## src/rtl/serial_subtractor.sv

```systemverilog
// Bit-serial WIDTH-bit subtractor: diff = a - b, one bit per clock, LSB first,
// with a registered borrow and a start/busy/done handshake.
module serial_subtractor #(
  parameter int unsigned WIDTH = 8
) (
  input  logic             clk,
  input  logic             rst,
  input  logic             start,
  input  logic [WIDTH-1:0] a,
  input  logic [WIDTH-1:0] b,
  output logic [WIDTH-1:0] diff,
  output logic             bout,
  output logic             busy,
  output logic             done
);

  localparam int unsigned CNT_W = $clog2(WIDTH);

  typedef enum logic [1:0] {
    IDLE = 2'd0,
    RUN  = 2'd1,
    DONE = 2'd2
  } state_t;

  state_t state, state_next;

  logic [WIDTH-1:0] sa;
  logic [WIDTH-1:0] sb;
  logic [WIDTH-1:0] sr;
  logic             br;
  logic [CNT_W-1:0] cnt;

  logic             d_c;
  logic             br_next_c;
  logic [WIDTH-1:0] sr_shift_c;
  logic             last_c;
  logic             accept_c;

  // Full-subtractor slice on the current LSBs plus the partial result with this bit inserted.
  always_comb begin
    d_c        = sa[0] ^ sb[0] ^ br;
    br_next_c  = (~sa[0] & sb[0]) | (~(sa[0] ^ sb[0]) & br);
    sr_shift_c = {d_c, (WIDTH-1)'(sr >> 1)};
    last_c     = (cnt == CNT_W'(WIDTH - 1));
    accept_c   = ((state == IDLE) || (state == DONE)) && start;
  end

  // Next-state logic.
  always_comb begin
    state_next = state;
    case (state)
      IDLE:    if (start) state_next = RUN;
      RUN:     if (last_c) state_next = DONE;
      DONE:    state_next = start ? RUN : IDLE;
      default: state_next = IDLE;
    endcase
  end

  // State register; busy/done are registered copies of the state decode.
  always_ff @(posedge clk) begin
    if (rst) begin
      state <= IDLE;
      busy  <= 1'b0;
      done  <= 1'b0;
    end else begin
      state <= state_next;
      busy  <= (state_next == RUN);
      done  <= (state_next == DONE);
    end
  end

  // Operand load, serial shift and result capture on the final bit.
  always_ff @(posedge clk) begin
    if (rst) begin
      sa   <= '0;
      sb   <= '0;
      sr   <= '0;
      br   <= 1'b0;
      cnt  <= '0;
      diff <= '0;
      bout <= 1'b0;
    end else if (accept_c) begin
      sa  <= a;
      sb  <= b;
      br  <= 1'b0;
      cnt <= '0;
    end else if (state == RUN) begin
      sa  <= sa >> 1;
      sb  <= sb >> 1;
      sr  <= sr_shift_c;
      br  <= br_next_c;
      cnt <= cnt + CNT_W'(1);
      if (last_c) begin
        diff <= sr_shift_c;
        bout <= br_next_c;
      end
    end
  end

endmodule

```

## config.mk

```make
export PLATFORM = asap7
export DESIGN_NAME = serial_subtractor
export DESIGN_NICKNAME = d
export VERILOG_FILES = /design/src/rtl/serial_subtractor.sv
export SDC_FILE = /design/constraint.sdc
export NUM_CORES = 1
export LEC_CHECK = 0
export ABC_AREA = 0
export BUFFER_PORTS_ARGS = -buffer_cell BUFx3_ASAP7_75t_R
export CAP_MARGIN = 20
export CELL_PAD_IN_SITES_DETAIL_PLACEMENT = 0
export CELL_PAD_IN_SITES_GLOBAL_PLACEMENT = 1
export CORE_MARGIN = 1
export CORE_UTILIZATION = 37
export CORNER = BC
export DETAILED_ROUTE_END_ITERATION = 10
export MAX_ROUTING_LAYER = M5
export PLACE_DENSITY = 0.8
export SETUP_SLACK_MARGIN = 15.0
export SYNTH_ARGS = -nofsm -noshare
export SYNTH_HDL_FRONTEND = slang
export SYNTH_SLANG_ARGS = --single-unit
export TNS_END_PERCENT = 5
```

## constraint.sdc

```tcl
# times in ps, capacitances in fF
create_clock -name clk -period 160 [get_ports clk]
set_clock_uncertainty 20 [all_clocks]
set_input_delay 32 -clock clk [delete_from_list [all_inputs] [get_ports clk]]
set_output_delay 32 -clock clk [all_outputs]
set_load 1 [all_outputs]
```

==> key figures, run 1 <==
Global routing
  • Maximum number of pins on one net before global-route repair: 33
  • Overall Global Routing Usage: 7.99%
  • Residual overflow from global routing: 0
  • Vias in the first global route: 1940
  • First-pass GRT wire length: 872 um

Synthesis
  • Cell variety after synth: 27
  • Mapped cell area: 26.4 um^2
  • Gate count of the mapped netlist: 197
  • Adder and majority gate portion of the synthesized area: 0.774%
  • Combinational family with the most area after synthesis: compound AO/OA/AOI/OAI gates
  • Most used DFF post-synth: DFFHQNx1_ASAP7_75t_R
  • #FFs+latches synth: 38
  • Portion of the post-synthesis area used by sequential elements: 42.0%
  • Synthesized-area fraction occupied by ao, oa, aoi and oai cells: 28.4%
  • Biggest area contributors in the synthesized netlist: DFFHQNx1_ASAP7_75t_R 42%, AOI211x1_ASAP7_75t_R 11%, AO32x1_ASAP7_75t_R 6.2%, INVx1_ASAP7_75t_R 5.5%, AND2x2_ASAP7_75t_R 4.0%
  • Synthesis warning total: 1
  • Area share of the leading cell type in the synthesized netlist: 42.0%
  • Share of synthesized flip-flops with an asynchronous set or reset: 0%
  • Synthesized-area fraction occupied by xor and xnor cells: 0%
  • Net count after synthesis: 217
  • Average size of a mapped cell: 0.134 um^2
  • Simple-gate area share of the yosys netlist: 18.1%
  • Biggest area consumer among synthesized cells: DFFHQNx1_ASAP7_75t_R

Worst setup path
  • Number of cells on the worst reg-to-reg path: 5
  • Launch point of the worst reg-to-reg path: done
  • Number of buffers and inverters on the critical path: 3
  • Endpoint required time on the critical path: 167 ps
  • Crit-path slowest cell: DFFHQNx2_ASAP7_75t_R
  • WS Path Type: reg -> reg
  • Most frequent cell on the critical path: BUFx3_ASAP7_75t_R
  • Longest individual stage delay on the worst path: 47 ps
  • Crit path max fanout: 5
  • Crit. Startpoint: done
  • Type of origin of the critical path: flip-flop
  • Arrival time at the worst endpoint: 180 ps
  • Stages on the worst setup path: 5
  • Worst-path cell chain: INVx2 > BUFx3 > OR5x1 > BUFx3 > AOI211x1
  • Worst setup EP type: flip-flop
  • Family of cells with the greatest summed delay on the critical path: flip-flops

STA
  • Final Max Tran Viols: 0
  • Setup repair after global routing missed its margin: yes
  • Final setup viols: 31
  • Final Hold Fails: 0
  • Min setup slack post-route: -12.9 ps
  • Minimum period implied by the final worst setup slack: 173 ps
  • Post-route fraction of the period consumed by the critical path: 108%
  • Max Clk Rate: 5780 MHz
  • Slew at the pin closest to its max-slew limit: 58.2 ps
  • Worst hold margin: 3.05 ps
  • Worst max-slew margin expressed relative to the limit: 81.8%

Status
  • Status: complete, but fails checks
  • Failing checks: setup timing

Detailed routing
  • DRC violations left: 0
  • Detailed Route Iter0 Violations: 61
  • Wire length per cell after detailed routing: 1.59 um
  • Post-route antenna net violation count: 0
  • Post-detailed-route via-to-cell ratio: 6.09
  • Overall via count from detail_route: 1974
  • Number of optimization iterations in the first detailed-route pass: 3
  • Final wirelength: 516 um

Cells and area
  • Diode insertion count for antenna repair: 0
  • # fillers: 361
  • Number of standard cells in the layout, taps in and fillers out: 324
  • Area added between synthesis and finish: 32.9%
  • Fraction of final layout cells sized beyond drive strength 1: 44.3%
  • Final net count: 283

Clocking
  • H-tree depth: 2
  • Number of sinks driven by the clock tree: 38
  • Maximum buffer depth of the clock tree: 2
  • Total CTS buffers: 5
  • Clock-pin slew of the registers on the worst-case setup and hold paths: 25 ps
  • Clock Tree Root: BUFx2_ASAP7_75t_R
  • Skew-Pair Late Insertion Delay: 38 ps
  • Clock tree from TritonCTS: done

Placed design
  • Final weighted congestion in routability-driven placement: 0.568
  • Detail Placement HPWL: 335 um
  • IO Port Bufs: 29
  • Total placed cells including tap cells: 292

Floorplanning
  • Height of the die: 10.4 um
  • Initial cell density of the core: 38.9%
  • Total I/O pin count: 30
  • Die area: 109 um^2
  • Width of the chip: 10.4 um
  • Core area: 67.8 um^2
  • Row count: 30

Min path
  • Start point of the worst min-delay path: a[7]
  • Worst hold path class: in -> reg
  • Cell depth of the worst min-delay path: 3

Flow run
  • Number of max-cap violations: 0

Power
  • Leakage component of the power: 22.2 nW
  • Power per standard cell area: 22800 mW/mm^2
  • Maximum VDD drop: 6.26 mV
==> power breakdown <==
part	internal, W	total [W]	switching, W	leakage (nW)
sequential	0.000387	0.000401	0.0000145	6.27
combinational	0.0000972	0.000169	0.0000719	15.4
clock	0.000107	0.000227	0.000120	0.576
total	0.000591	0.000798	0.000207	22.2
==> metrics by stage <==
stage / setup TNS (ps) / setup slack [ps] / util [%] / area (um^2) / total power, W
floorplan: 0 / 2.62 / - / 26.6 / 0.000524
global placement: 0 / 0.286 / 47.1 / 32.0 / 0.000566
detailed placement: -9.28 / -3.95 / 47.1 / 32.0 / 0.000567
CTS: -214 / -15.1 / 51.1 / 34.6 / 0.000797
global route: -338 / -18.2 / 51.7 / 35.0 / 0.000819
finish: -202 / -12.9 / 51.7 / 35.0 / 0.000798
==> worst paths after layout <==
kind	end	slack, ps
worst max register to register	diff[3]	-13
worst min-delay path	sa[7]	3
worst max-delay path	diff[3]	-13
worst min register to register	sb[5]	20
==> per-layer routing <==
layer / vias up / part of all wire (%) / GRT usage, % / wire [um]
M7: - / 0 / - / 0
M6: 0 / 0 / - / 0
M5: 0 / 3.5 / 2.44 / 18
M4: 26 / 4.8 / 1.76 / 25
M3: 73 / 51 / 12.2 / 264
M2: 1050 / 40 / 13.6 / 207
M1: 825 / - / - / -
==> cell usage after synthesis (4+ instances only) <==
cell type and instances:
OR3x1_ASAP7_75t_R 12, AO21x1_ASAP7_75t_R 9, BUFx3_ASAP7_75t_R 5, BUFx2_ASAP7_75t_R 10, INVx1_ASAP7_75t_R 33, AND3x1_ASAP7_75t_R 8, AOI211x1_ASAP7_75t_R 16, OA21x2_ASAP7_75t_R 4
OA211x2_ASAP7_75t_R 7, AND4x1_ASAP7_75t_R 8, AND2x2_ASAP7_75t_R 12, AO32x1_ASAP7_75t_R 14, DFFHQNx1_ASAP7_75t_R 38
==> placed cells by master (no fill, tap or decap) <==
cell type	count
BUFx12f_ASAP7_75t_R	1
AND4x1_ASAP7_75t_R	8
AO32x1_ASAP7_75t_R	14
AND5x1_ASAP7_75t_R	1
AOI211x1_ASAP7_75t_R	16
BUFx4f_ASAP7_75t_R	1
OA21x2_ASAP7_75t_R	4
NAND2x1_ASAP7_75t_R	2
AND3x1_ASAP7_75t_R	8
OR5x1_ASAP7_75t_R	1
AOI21x1_ASAP7_75t_R	1
OR4x1_ASAP7_75t_R	1
NOR3x1_ASAP7_75t_R	1
AND2x4_ASAP7_75t_R	2
OAI21x1_ASAP7_75t_R	3
INVx3_ASAP7_75t_R	1
DFFHQNx1_ASAP7_75t_R	36
DFFHQNx2_ASAP7_75t_R	2
INVx1_ASAP7_75t_R	30
AO31x2_ASAP7_75t_R	2
OR3x1_ASAP7_75t_R	12
INVx2_ASAP7_75t_R	3
AO21x2_ASAP7_75t_R	1
BUFx2_ASAP7_75t_R	23
BUFx6f_ASAP7_75t_R	12
BUFx12_ASAP7_75t_R	1
NOR2x1_ASAP7_75t_R	3
BUFx3_ASAP7_75t_R	45
NAND2x2_ASAP7_75t_R	2
FAx1_ASAP7_75t_R	1
AND2x2_ASAP7_75t_R	10
OA211x2_ASAP7_75t_R	7
AO21x1_ASAP7_75t_R	9
==> timing repair <==
action / in CTS / in global routing
endpoints found under the hold margin: 16 / 0
setup endpoints to repair: 48 / 49
resized for setup: 5 / 5
hold buffers: 16 / 0
gates cloned: 1 / 0
pin swaps: 17 / 7
setup buffers: 5 / 2
==> final cells by class <==
type                    instances  area (um^2)  share of cell area [%]
flip-flops and latches         38         11.1                    31.7
repair buffers                 75         7.19                    20.5
clock buffers                   8        0.787                    2.25
well taps                      60         1.75                    4.99
inverters                      34         1.56                    4.45
multi-input cells             109         12.6                    36.1
==> sequential cells by signal (all words and copies together), names as in the netlist <==
name / count
bout: 1
br: 1
cnt: 3
diff: 8
done: 1
sa: 8
sb: 8
sr: 7
state: 1
==> worst register-to-register path, stage by stage, from the launching register on <==
cell                  delay (ps)
DFFHQNx2_ASAP7_75t_R          47
INVx2_ASAP7_75t_R              8
BUFx3_ASAP7_75t_R             14
OR5x1_ASAP7_75t_R             39
BUFx3_ASAP7_75t_R             22
AOI211x1_ASAP7_75t_R          11
==> logic make-up (layout without fill, tap and decap cells) <==
group | Yosys count | after routing
simple gates | 51 | 51
flops | 38 | 38
buf+inv | 50 | 117
fa+ha+maj | 1 | 1
compound gates | 57 | 57
Note: power is estimated with default switching activity, not from simulation.
==> run 2: changes to the inputs <==
--- a/config.mk
+++ b/config.mk
@@ -13,6 +13,7 @@
 export CORE_MARGIN = 1
 export CORE_UTILIZATION = 37
 export CORNER = BC
+export CTS_BUF_LIST = BUFx2_ASAP7_75t_R
 export DETAILED_ROUTE_END_ITERATION = 10
 export MAX_ROUTING_LAYER = M5
 export PLACE_DENSITY = 0.8
==> run 2 against run 1 <==
  * The flow still finishes with violations (setup timing)
  * Power decreased by 6.4%
  * Die area unchanged
  * Critical path depth down 2
  * Routed wire length is 0.19% higher
  * Sequential power hardly changed
  * Sequential cell count did not move
  * Hold slack got worse by 0.098 ps
  * Utilization shrank 0.32 points
  * Final area decreased by 0.62%
  * First-iteration DRC count down 26%
  * Critical path type is now reg -> out
  * Critical endpoint is now done
==> key figures, run 2 (same netlist as run 1, synthesis figures left out) <==
Worst setup path
  • Worst-path cell chain: INVx2 > BUFx6f > BUFx6f
  • Arrival time at the worst endpoint: 121 ps
  • Type of origin of the critical path: flip-flop
  • Most frequent cell on the critical path: BUFx6f_ASAP7_75t_R
  • Worst setup EP type: primary output
  • Crit. Startpoint: done
  • WS Path Type: reg -> out
  • Endpoint required time on the critical path: 108 ps
  • Crit-path slowest cell: DFFHQNx2_ASAP7_75t_R
  • Launch point of the worst reg-to-reg path: state[0]
  • Register-to-register setup slack: -12 ps
  • Crit path max fanout: 2
  • Longest individual stage delay on the worst path: 47 ps

Clocking
  • Skew-Pair Late Insertion Delay: 39 ps
  • Clock tree from TritonCTS: done
  • Number of sinks driven by the clock tree: 38
  • Clock-pin slew of the registers on the worst-case setup and hold paths: 26 ps
  • Total CTS buffers: 5
  • Clock Tree Root: BUFx2_ASAP7_75t_R
  • Maximum buffer depth of the clock tree: 2
  • H-tree depth: 2

Global routing
  • Vias in the first global route: 1960
  • Residual overflow from global routing: 0
  • First-pass GRT wire length: 874 um
  • Maximum number of pins on one net before global-route repair: 33
  • Overall Global Routing Usage: 8.00%

Placed design
  • Final weighted congestion in routability-driven placement: 0.568
  • IO Port Bufs: 29
  • Setup slack at placement: -3.95 ps
  • Detail Placement HPWL: 335 um
  • Placed instance area: 32.0 um^2

Power
  • Net switching share of the total power: 27.9%
  • Maximum VDD drop: 4.69 mV
  • Power per standard cell area: 21400 mW/mm^2
  • Portion of total power attributed to combinational logic: 22.6%
  • Internal power: 0.000538 W
  • Part of the power in registers: 53.8%
  • Clk network pwr share: 23.6%
  • Switching power total: 0.000208 W
  • Leakage component of the power: 22.0 nW

Floorplanning
  • Height of the die: 10.4 um
  • Width of the chip: 10.4 um
  • Core area: 67.8 um^2
  • Total I/O pin count: 30
  • Row count: 30
  • Initial cell density of the core: 38.9%
  • Die area: 109 um^2

Status
  • Failing checks: setup timing
  • Status: complete, but fails checks

Detailed routing
  • Post-detailed-route via-to-cell ratio: 6.18
  • Overall via count from detail_route: 2002
  • Post-route antenna net violation count: 0
  • Detailed Route Iter0 Violations: 45
  • Number of optimization iterations in the first detailed-route pass: 4
  • DRC violations left: 0
  • Wire length per cell after detailed routing: 1.60 um
  • Final wirelength: 517 um

Cells and area
  • Diode insertion count for antenna repair: 0
  • Final instance area: 34.8 um^2
  • Layout Utilization: 51.4%
  • # fillers: 362
  • Leading cell type in the layout, fill and taps excluded: BUFx3_ASAP7_75t_R
  • Fraction of final layout cells sized beyond drive strength 1: 44.3%
  • Leading cell types in the layout, fill and taps excluded: 46 x BUFx3_ASAP7_75t_R, 36 x DFFHQNx1_ASAP7_75t_R, 30 x INVx1_ASAP7_75t_R
  • Area added between synthesis and finish: 32.1%
  • Final net count: 283
  • Top Registers: diff: 8 flops, sa: 8 flops, sb: 8 flops

STA
  • Worst max-slew margin expressed relative to the limit: 81.5%
  • Final setup viols: 31
  • Post-route fraction of the period consumed by the critical path: 108%
  • Min setup slack post-route: -12.9 ps
  • Final Max Tran Viols: 0
  • Final Hold Fails: 0
  • Setup repair after global routing missed its margin: yes
  • Minimum period implied by the final worst setup slack: 173 ps
  • Max Clk Rate: 5780 MHz
  • Slew at the pin closest to its max-slew limit: 59.2 ps

Min path
  • Start point of the worst min-delay path: a[7]
  • Worst hold path class: in -> reg

Flow run
  • Number of max-cap violations: 0
-- run 2: cell types whose count changed in the layout (fill, tap and decap cells not counted), sizes merged --
| cell | change |
|---|---|
| BUF | -2 |
| INV | +2 |
-- run 2: path summary, 6_finish.rpt --
check | endpoint | cells past startpoint
setup / recovery | done | 3
hold / removal | sa[7] | 3
setup reg to reg | diff[1] | 4
hold reg to reg | sb[5] | 1
-- run 2: power groups by stage --
stage | Combinational (W) | Sequential (W) | Clock [W]
floorplan | 0.000109 | 0.000415 | 0
CTS | 0.000169 | 0.000401 | 0.000177
finish | 0.000169 | 0.000401 | 0.000176
global placement | 0.000150 | 0.000415 | 0
detailed placement | 0.000151 | 0.000416 | 0
global route | 0.000176 | 0.000403 | 0.000188
-- run 2: layout make-up --
type	instances	area [um^2]	share of cell area (%)
clock inverter	2	0.117	0.335
tap	60	1.75	5.03
inverter	34	1.56	4.48
multi-input combinational	109	12.6	36.3
sequential	38	11.1	31.9
timing repair buffer	75	7.20	20.7
clock buffer	6	0.437	1.26
-- run 2: per-layer routing --
| metal | global-route usage, % | routed length [um] |
|---|---|---|
| M5 | 2.33 | 18 |
| M7 | - | 0 |
| M3 | 12.5 | 259 |
| M2 | 13.4 | 205 |
| M4 | 1.76 | 33 |
| M6 | - | 0 |
-- run 2: critical path: cells and delay by family, from the launching register on --
kind     cells  cell delay [ps]
flops        1               47
buf+inv      3               34
-- run 2: through the flow --
| stage | power [W] | TNS [ps] | hold slack [ps] | cells |
|---|---|---|---|---|
| floorplan | 0.000524 | 0 | 18.3 | 197 |
| global placement | 0.000566 | 0 | 19.7 | 292 |
| detailed placement | 0.000567 | -9.28 | 19.5 | 292 |
| CTS | 0.000746 | -191 | 2.29 | 324 |
| global route | 0.000766 | -317 | 0.365 | 324 |
| finish | 0.000746 | -202 | 2.96 | 324 |
-- run 2: what timing repair did --
item	CTS	global route
endpoints found under the setup margin	48	49
pin swaps	18	6
setup buffers	7	0
hold endpoints to repair	16	0
hold buffers	16	0
gates resized for setup	9	2
cloned	1	0
==> run 3: changes to the inputs <==
--- a/config.mk
+++ b/config.mk
@@ -11,12 +11,13 @@
 export CELL_PAD_IN_SITES_DETAIL_PLACEMENT = 0
 export CELL_PAD_IN_SITES_GLOBAL_PLACEMENT = 1
 export CORE_MARGIN = 1
-export CORE_UTILIZATION = 37
+export CORE_UTILIZATION = 42
 export CORNER = BC
 export CTS_BUF_LIST = BUFx2_ASAP7_75t_R
 export DETAILED_ROUTE_END_ITERATION = 10
 export MAX_ROUTING_LAYER = M5
-export PLACE_DENSITY = 0.8
+export PLACE_DENSITY = 0.88
+export REMOVE_ABC_BUFFERS = 1
 export SETUP_SLACK_MARGIN = 15.0
 export SYNTH_ARGS = -nofsm -noshare
 export SYNTH_HDL_FRONTEND = slang
==> run 3 against run 2 <==
  * The flow still finishes with violations (setup timing)
  * Register-to-register slack about the same
  * Die area decreased by 9.7%
  * Clock-buffer cell count decreased by 1
  * Final area decreased by 1.8%
  * Highest routed layer unchanged
  * Via count decreased by 2.4%
  * Combinational power decreased by 6%
==> key figures, run 3 (same netlist as run 1, synthesis figures left out) <==
Worst setup path
  • Endpoint required time on the critical path: 108 ps
  • Crit. Startpoint: state[0]
  • Arrival time at the worst endpoint: 125 ps
  • Worst setup EP type: primary output
  • Launch point of the worst reg-to-reg path: state[0]
  • Critical R2R Capture: diff[4]
  • Longest individual stage delay on the worst path: 44 ps
  • Type of origin of the critical path: flip-flop
  • Register-to-register setup slack: -13 ps
  • Most frequent cell on the critical path: BUFx3_ASAP7_75t_R
  • Worst-path cell chain: INVx1 > BUFx3 > BUFx3
  • Number of cells on the worst reg-to-reg path: 5
  • Crit path max fanout: 2
  • WS Path Type: reg -> out
  • Crit-path slowest cell: DFFHQNx1_ASAP7_75t_R

Min path
  • Worst hold path class: in -> reg
  • Cell depth of the worst min-delay path: 3
  • Start point of the worst min-delay path: rst
  • Hold endpoint: diff[6]

Clocking
  • Number of sinks driven by the clock tree: 38
  • Clock tree from TritonCTS: done
  • Maximum buffer depth of the clock tree: 2
  • Skew-Pair Late Insertion Delay: 40 ps
  • Clock-pin slew of the registers on the worst-case setup and hold paths: 28 ps
  • Clock Tree Root: BUFx2_ASAP7_75t_R
  • Total CTS buffers: 5
  • H-tree depth: 2

Placed design
  • Placed instance area: 31.3 um^2
  • Detail Placement HPWL: 319 um
  • Final weighted congestion in routability-driven placement: 0.541
  • Total placed cells including tap cells: 287
  • IO Port Bufs: 29

Detailed routing
  • Overall via count from detail_route: 1953
  • Wire length per cell after detailed routing: 1.54 um
  • Post-detailed-route via-to-cell ratio: 6.12
  • Number of optimization iterations in the first detailed-route pass: 4
  • Final wirelength: 490 um
  • Detailed Route Iter0 Violations: 37
  • DRC violations left: 0
  • Post-route antenna net violation count: 0

Power
  • Internal power: 0.000528 W
  • Net switching share of the total power: 28.7%
  • Portion of total power attributed to combinational logic: 21.5%
  • Maximum VDD drop: 5.72 mV
  • Clk network pwr share: 24.4%
  • Part of the power in registers: 54.1%
  • Power per standard cell area: 21600 mW/mm^2
  • Leakage component of the power: 21.2 nW
  • Switching power total: 0.000213 W

STA
  • Max Clk Rate: 5650 MHz
  • Final setup viols: 17
  • Post-route fraction of the period consumed by the critical path: 111%
  • Worst max-slew margin expressed relative to the limit: 82.9%
  • Minimum period implied by the final worst setup slack: 177 ps
  • Slew at the pin closest to its max-slew limit: 54.7 ps
  • Min setup slack post-route: -17.1 ps
  • Final Hold Fails: 0
  • Worst hold margin: 2.73 ps
  • Setup repair after global routing missed its margin: yes
  • Final Max Tran Viols: 0
  • Sum of negative setup slack: -155 ps

Floorplanning
  • Row count: 29
  • Height of the die: 9.92 um
  • Width of the chip: 9.92 um
  • Die area: 98.4 um^2
  • Core area: 61.7 um^2
  • Total I/O pin count: 30
  • Initial cell density of the core: 42.7%

Cells and area
  • Final net count: 280
  • Top Registers: diff: 8 flops, sa: 8 flops, sb: 8 flops
  • Leading cell type in the layout, fill and taps excluded: BUFx3_ASAP7_75t_R
  • Area added between synthesis and finish: 29.8%
  • Number of standard cells in the layout, taps in and fillers out: 319
  • Fraction of final layout cells sized beyond drive strength 1: 42.5%
  • Final instance area: 34.2 um^2
  • Diode insertion count for antenna repair: 0
  • Layout Utilization: 55.4%
  • Leading cell types in the layout, fill and taps excluded: 41 x BUFx3_ASAP7_75t_R, 38 x DFFHQNx1_ASAP7_75t_R, 31 x INVx1_ASAP7_75t_R

Global routing
  • Overall Global Routing Usage: 8.30%
  • First-pass GRT wire length: 819 um
  • Maximum number of pins on one net before global-route repair: 33
  • Vias in the first global route: 1919
  • Residual overflow from global routing: 0

Status
  • Status: complete, but fails checks
  • Failing checks: setup timing

Flow run
  • Number of max-cap violations: 0
run 3: changes by cell type in the layout (fill, tap and decap cells not counted):
| cell | change |
|---|---|
| BUFx3_ASAP7_75t_R | -5 |
| BUFx2_ASAP7_75t_R | +2 |
| DFFHQNx1_ASAP7_75t_R | +2 |
| DFFHQNx2_ASAP7_75t_R | -2 |
| BUFx12f_ASAP7_75t_R | -1 |
| BUFx4f_ASAP7_75t_R | +1 |
| BUFx6f_ASAP7_75t_R | -1 |
| INVx1_ASAP7_75t_R | +1 |
| INVx2_ASAP7_75t_R | -1 |
| INVx3_ASAP7_75t_R | +1 |
run 3: how the worst max path moves through the flow:
stage          depth (start not counted)     to  slack (ps)
3_3_place_gp                           4     br          -1
2_1_floorplan                          3     br        -124
5_1_grt                                3   busy         -22
3_5_place_dp                           4  sr[7]          -3
6_report                               3   busy         -17
4_1_cts                                5   bout         -17
run 3: layout make-up:
type	count	area, um^2
fill	333	27.5
tap	58	1.69
clock buffer	5	0.365
timing repair buffer	72	6.69
multi-input combinational	109	12.6
clock inverter	3	0.204
inverter	34	1.53
sequential	38	11.1
run 3: through the flow:
stage	total power (W)	setup WS [ps]
final	0.000740	-17.1
after global routing	0.000762	-21.8
after CTS	0.000739	-17.5
after detailed placement	0.000554	-3.22
after global placement	0.000553	-1.03
after floorplan	0.000511	-124
run 3: per-layer routing:
metal	part of all wire, %	wire [um]	vias up	GRT usage (%)
M6	0	0	0	-
M3	48	233	110	12.6
M4	8.2	40	24	1.32
M5	4.7	23	0	2.98
M7	0	0	-	-
M2	39	192	1000	14.2
M1	-	-	819	-
run 3: worst max-delay path, delay by kind of cell, from the launching register on:
family                 cells  cell delay (ps)
DFF                        1               44
buffers and inverters      3               41
run 3: power groups by stage:
stage	clock network (W)	registers (W)	logic (W)
after global placement	0	0.000414	0.000139
after CTS	0.000183	0.000400	0.000156
after detailed placement	0	0.000414	0.000140
final	0.000180	0.000400	0.000159
after floorplan	0	0.000418	0.0000925
after global routing	0.000195	0.000402	0.000166
run 3: repair_timing:
item                       4_1_cts  5_1_grt
hold endpoints to repair        17        0
setup buffers                    4        0
gates resized for setup         10        5
setup endpoints to repair       48       46
hold buffers                    19        0
pin swaps                        8       19
cloned                           1        0
